--- src/rtl/fft_pkg.sv ---
// Shared constants, loader state encoding and the frame packing-order helper
// for the 16-point FFT input stage.
package fft_pkg;

  localparam int FFT_N    = 16;
  localparam int SAMPLE_W = 32;
  localparam int Q_FRAC   = 16;
  localparam int CNT_W    = $clog2(FFT_N);
  localparam int FRAME_W  = FFT_N * SAMPLE_W;

  typedef enum logic [1:0] {
    FILL   = 2'd0,
    FULL   = 2'd1,
    RESYNC = 2'd2
  } loader_state_t;

  // Bit offset of sample idx inside a packed frame: sample 0 sits in the
  // most significant word, sample n-1 in the least significant word.
  function automatic int slot_lsb(input int idx, input int n, input int w);
    return (n - 1 - idx) * w;
  endfunction

endpackage

--- src/rtl/frame_reg.sv ---
// N-slot register bank of complex samples: one indexed write port, one
// parallel load port and a packed parallel read in FFT frame order.
module frame_reg
  import fft_pkg::*;
#(
  parameter int N = FFT_N,
  parameter int W = SAMPLE_W
) (
  input  logic                 clk,
  input  logic                 rst,
  input  logic                 wr_en,
  input  logic [$clog2(N)-1:0] wr_idx,
  input  logic [W-1:0]         wr_re,
  input  logic [W-1:0]         wr_im,
  input  logic                 ld_en,
  input  logic [N*W-1:0]       ld_re,
  input  logic [N*W-1:0]       ld_im,
  output logic [N*W-1:0]       rd_re,
  output logic [N*W-1:0]       rd_im
);

  logic [W-1:0] re_mem [N];
  logic [W-1:0] im_mem [N];

  // Slot storage: parallel load has priority over the single indexed write.
  always_ff @(posedge clk or posedge rst) begin
    if (rst) begin
      for (int i = 0; i < N; i++) begin
        re_mem[i] <= {W{1'b0}};
        im_mem[i] <= {W{1'b0}};
      end
    end else if (ld_en) begin
      for (int i = 0; i < N; i++) begin
        re_mem[i] <= ld_re[slot_lsb(i, N, W) +: W];
        im_mem[i] <= ld_im[slot_lsb(i, N, W) +: W];
      end
    end else if (wr_en) begin
      re_mem[wr_idx] <= wr_re;
      im_mem[wr_idx] <= wr_im;
    end
  end

  for (genvar g = 0; g < N; g++) begin : g_pack
    assign rd_re[slot_lsb(g, N, W) +: W] = re_mem[g];
    assign rd_im[slot_lsb(g, N, W) +: W] = im_mem[g];
  end

endmodule

--- src/rtl/fft_frame_loader.sv ---
// Streaming-to-frame loader: collects N complex samples from a valid/ready
// stream into a fill buffer, then hands the completed frame to a held output
// register. Framing errors discard the partial frame and pulse frame_err.
module fft_frame_loader
  import fft_pkg::*;
#(
  parameter int N = FFT_N,
  parameter int W = SAMPLE_W
) (
  input  logic         clk,
  input  logic         rst,
  input  logic         s_valid,
  output logic         s_ready,
  input  logic [W-1:0] s_re,
  input  logic [W-1:0] s_im,
  input  logic         s_last,
  output logic         m_valid,
  input  logic         m_ready,
  output logic [N*W-1:0] m_re,
  output logic [N*W-1:0] m_im,
  output logic         frame_err
);

  localparam int CNT_W_L = $clog2(N);
  localparam logic [CNT_W_L-1:0] LAST_IDX = CNT_W_L'(N - 1);
  localparam logic [CNT_W_L-1:0] CNT_ONE  = CNT_W_L'(1);

  loader_state_t         state;
  logic [CNT_W_L-1:0]    cnt;
  logic                  accept;
  logic                  transfer;
  logic                  fill_wr;
  logic [N*W-1:0]        fill_re;
  logic [N*W-1:0]        fill_im;

  assign s_ready  = (state != FULL);
  assign accept   = s_valid && s_ready;
  // A completed frame moves out when the output register is empty or draining.
  assign transfer = (state == FULL) && (!m_valid || m_ready);
  assign fill_wr  = accept && (state == FILL);

  frame_reg #(.N(N), .W(W)) fill_buf (
    .clk    (clk),
    .rst    (rst),
    .wr_en  (fill_wr),
    .wr_idx (cnt),
    .wr_re  (s_re),
    .wr_im  (s_im),
    .ld_en  (1'b0),
    .ld_re  ({(N*W){1'b0}}),
    .ld_im  ({(N*W){1'b0}}),
    .rd_re  (fill_re),
    .rd_im  (fill_im)
  );

  frame_reg #(.N(N), .W(W)) out_buf (
    .clk    (clk),
    .rst    (rst),
    .wr_en  (1'b0),
    .wr_idx ({CNT_W_L{1'b0}}),
    .wr_re  ({W{1'b0}}),
    .wr_im  ({W{1'b0}}),
    .ld_en  (transfer),
    .ld_re  (fill_re),
    .ld_im  (fill_im),
    .rd_re  (m_re),
    .rd_im  (m_im)
  );

  // Loader FSM: sample index, framing checks and output-valid handshake.
  always_ff @(posedge clk or posedge rst) begin
    if (rst) begin
      state     <= FILL;
      cnt       <= {CNT_W_L{1'b0}};
      m_valid   <= 1'b0;
      frame_err <= 1'b0;
    end else begin
      frame_err <= 1'b0;

      case (state)
        FILL: begin
          if (accept) begin
            if (s_last) begin
              cnt <= {CNT_W_L{1'b0}};
              if (cnt == LAST_IDX) begin
                state <= FULL;
              end else begin
                // Early end of frame: drop the partial frame, restart at 0.
                frame_err <= 1'b1;
              end
            end else if (cnt == LAST_IDX) begin
              // Frame overran without a marker: hunt for the next s_last.
              cnt       <= {CNT_W_L{1'b0}};
              frame_err <= 1'b1;
              state     <= RESYNC;
            end else begin
              cnt <= cnt + CNT_ONE;
            end
          end
        end
        FULL: begin
          if (transfer) begin
            state <= FILL;
          end
        end
        RESYNC: begin
          if (accept && s_last) begin
            cnt   <= {CNT_W_L{1'b0}};
            state <= FILL;
          end
        end
        default: begin
          state <= FILL;
          cnt   <= {CNT_W_L{1'b0}};
        end
      endcase

      // A transfer wins over a drain so frames can go out back-to-back.
      if (transfer) begin
        m_valid <= 1'b1;
      end else if (m_valid && m_ready) begin
        m_valid <= 1'b0;
      end
    end
  end

endmodule

--- config.mk ---
export PLATFORM = ihp-sg13g2
export DESIGN_NAME = fft_frame_loader
export DESIGN_NICKNAME = d
export VERILOG_FILES = /design/src/rtl/fft_pkg.sv /design/src/rtl/frame_reg.sv /design/src/rtl/fft_frame_loader.sv
export SDC_FILE = /design/constraint.sdc
export NUM_CORES = 2
export LEC_CHECK = 0
export BUFFER_PORTS_ARGS = -buffer_cell sg13g2_buf_2
export CAP_MARGIN = 20
export CORE_MARGIN = 20
export CORE_UTILIZATION = 40
export CTS_BUF_LIST = sg13g2_buf_4
export DETAILED_ROUTE_END_ITERATION = 8
export GPL_TIMING_DRIVEN = 0
export PLACE_DENSITY = 0.57
export SLEW_MARGIN = 0
export SYNTH_ARGS = -nofsm -noshare
export SYNTH_HDL_FRONTEND = slang
export SYNTH_HIERARCHICAL = 1
export SYNTH_SLANG_ARGS = --single-unit
--- constraint.sdc ---
create_clock -name clk -period 33.4 [get_ports clk]
set_input_delay 1.67 -clock clk [delete_from_list [all_inputs] [get_ports clk]]
set_output_delay 1.67 -clock clk [all_outputs]
set_load 0.03 [all_outputs]
==> impl_metrics.toml <==
[clock_network]
clock_latency_ns = 0.92
cts-htree-levels = 6
cts_tree = "built"
holdBufCountCts = 0
cts_resized = 0
cts_setup_buffers = 0
cts_buffers = 472
cts.sinks = 2056
cts_buffer_depth = 4
path_clk_slew_ns = 0.05
cts_root_buf = "buf_4"

[timing]
fmax_mhz = 291
drv_fanout = 8
fin_crit_ns = 3.44
period_share_pct = 10.3
max_slew_margin_pct = 64.8
fin_tns_setup_ns = 0
fin_worst_skew_ns = 0.0348
finalSetupViolCount = 0
tightest_slew_ns = 0.882
finalHoldViolations = 0
rsz0062_at_grt = "false"
maxSlewViolCount = 0

[placed_design]
dp.cells = 18000
hpwl_mm = 803
portBuffers = 1094
place_congestion = 0.565

[finish]
fin_nets = 18500
layout-drive-gt1-share_pct = 19.5
multi_input_area_um2 = 101000
instances_no_fill = 18800
seqCellArea_um2 = 101000
fill_cells = 34800
synthToLayoutAreaGrowth_pct = 15.7

[worst_setup_path]
critPathMaxFanout = 8
cp_top_family = "buffers and inverters"
slowest_delay_ns = 0.48
cpMaxStageDelayCell = "buf_1"
cp-end-kind = "asynchronous set/reset pin"
start_kind = "primary input"
crit_chain = "buf_2, inv_1, buf_1, buf_1, buf_1, buf_1, buf_1, buf_1, buf_1"
path_class = "primary input to asynchronous set/reset pin"
critPathBufInv = 9
r2r_slack_ns = 30.21
arrival_ns = 4.14
crit_required_ns = 34.10
crit_top_cell = "buf_1"

[synth]
ys_ff_latch = 2056
netlist-cell-type-count = 31
ys_warn_count = 5
seq_area_frac_synth_pct = 43.6
synth.most_common_cell = "nand3_1"
syn_avg_cell_area_um2 = 15.9
yosys_most_used_dff = "dfrbpq_1"
synth_top_cell_area_share_pct = 43.6
synth.area.top_cells = "dfrbpq_1 (44%), a22oi_1 (9.6%), nand3_1 (9.1%), nor2b_1 (7.8%), buf_4 (5.1%)"
yosysTopAreaCell = "dfrbpq_1"
netlist_area_um2 = 231000
syn_inst = 14500
yosys-top-cells-count = "nand3_1 (2307), dfrbpq_1 (2056), a22oi_1 (2049)"

[outcome]
violations = "max-fanout violations"
status = "finished with violations"

[drt]
ant_nets = 0
routedWlPerCell_um = 54.9
dr_total_vias = 138000
drc = 0
firstDrtPassIters = 5
vias_per_cell = 7.38
first_iter_violations = 16600
routed_wl_mm = 1030

[global_routing]
track_usage_pct = 19.7
antenna_found_initial = 64
grt_pass1_wl_mm = 1330
gr-total-overflow = 0
grt_pass1_vias = 126000
grt_max_degree = 17

[pwr]
p_per_area_nw_per_um2 = 22.3
p_leak_nw = 20700
vdd_drop_max_mv = 1.28

[die]
fp-row-count = 200
ioPinCount = 1096
design.core.area_um2 = 574000
tap_cells = 0
die_w_um = 800
die_h_um = 800
start_util_pct = 40.2
die_area_um2 = 640000

[worst_hold_path]
hp-class = "flip-flop to flip-flop"

[flow_run]
cap_violations = 0
## final timing paths
check                      cells past startpoint                         endpoint                      startpoint
setup / recovery                               9  fill_buf/rd_re[195]$_DFFE_PP0P_                             rst
hold / removal                                 2    out_buf/rd_re[26]$_DFFE_PP0P_  fill_buf/rd_re[26]$_DFFE_PP0P_
setup reg to reg                              14   out_buf/rd_re[139]$_DFFE_PP0P_            state[0]$_DFFE_PP0P_
hold reg to reg                                2    out_buf/rd_re[26]$_DFFE_PP0P_  fill_buf/rd_re[26]$_DFFE_PP0P_
max in group clk                              13   out_buf/rd_re[139]$_DFFE_PP0P_                         m_ready
min in group asynchronous                      2             state[1]$_DFFE_PP0P_                             rst
## cell type report
class	count	share of cell area (%)
inverter	136	0.279
sequential	2056	37.7
antenna	25	0.0509
tie	1222	3.32
buffer	1860	10.8
clock inverter	262	0.593
clock buffer	517	2.81
timing repair buffer	2242	6.83
multi-input combinational	10400	37.6
## cells in the final DEF (no fill, tap or decap), types with 30 or more instances in the layout
cell type,n
buf_2,1633
buf_16,30
nand3_1,2307
nor2b_1,1988
nand2b_1,86
and3_1,130
nand3b_1,138
or3_1,380
a22oi_1,2049
buf_8,452
buf_4,1335
nor2b_2,68
a21oi_1,131
buf_1,1169
nand2b_2,51
inv_2,73
inv_1,319
tielo,1222
dfrbpq_1,2056
nand2_1,1412
nand4_1,1025
o21ai_1,648
## cells by family (layout without fill, tap and decap cells)
| group | count (synthesis) | in the layout | share of synthesized area, % |
|---|---|---|---|
| buffers and inverters | 1996 | 5017 | 12.9 |
| AOI/OAI and AO/OA | 2832 | 2832 | 12.7 |
| other | 1 | 1247 | 0.00314 |
| DFF | 2056 | 2056 | 43.6 |
| xor gates and xnor gates | 1 | 1 | 0.00629 |
| and+or+nand+nor | 7604 | 7604 | 30.8 |
## sequential cells by signal, indices dropped and copies added, names as in the netlist
signal          count
fill_buf/rd_re    512
m_valid             1
out_buf/rd_im     512
cnt                 4
frame_err           1
out_buf/rd_re     512
fill_buf/rd_im    512
state               2
## tightest hold or removal path, stage by stage (launching register included)
cell      delay (ns)
dfrbpq_1        0.18
inv_1           0.04
a22oi_1         0.06
## routing by layer
layer   routed length, um  vias up  track usage (%)
Metal1                  -    61100                -
Metal2             424000    66800             42.3
Metal3             468000     9810             32.6
Metal4             123000      763             4.20
Metal5              14900        -            0.633
## metrics by stage
stage	hold slack [ns]	cell area (um^2)	util, %	power [mW]	setup slack (ns)
final	0.300	267000	46.6	5.95	29.96
after global routing	0.310	267000	46.6	6.07	29.84
after CTS	0.293	267000	46.5	5.75	29.99
after detailed placement	0.293	258000	45.0	4.49	29.01
after global placement	0.290	250000	43.5	4.78	2.39
after floorplan	0.279	240000	-	4.38	14.38
## where the power goes
group | internal [mW] | total, mW | switching [mW]
logic | 0.391 | 1.07 | 0.672
clock network | 0.594 | 1.35 | 0.743
registers | 3.42 | 3.53 | 0.105
Power figures use the tool's default switching activity.
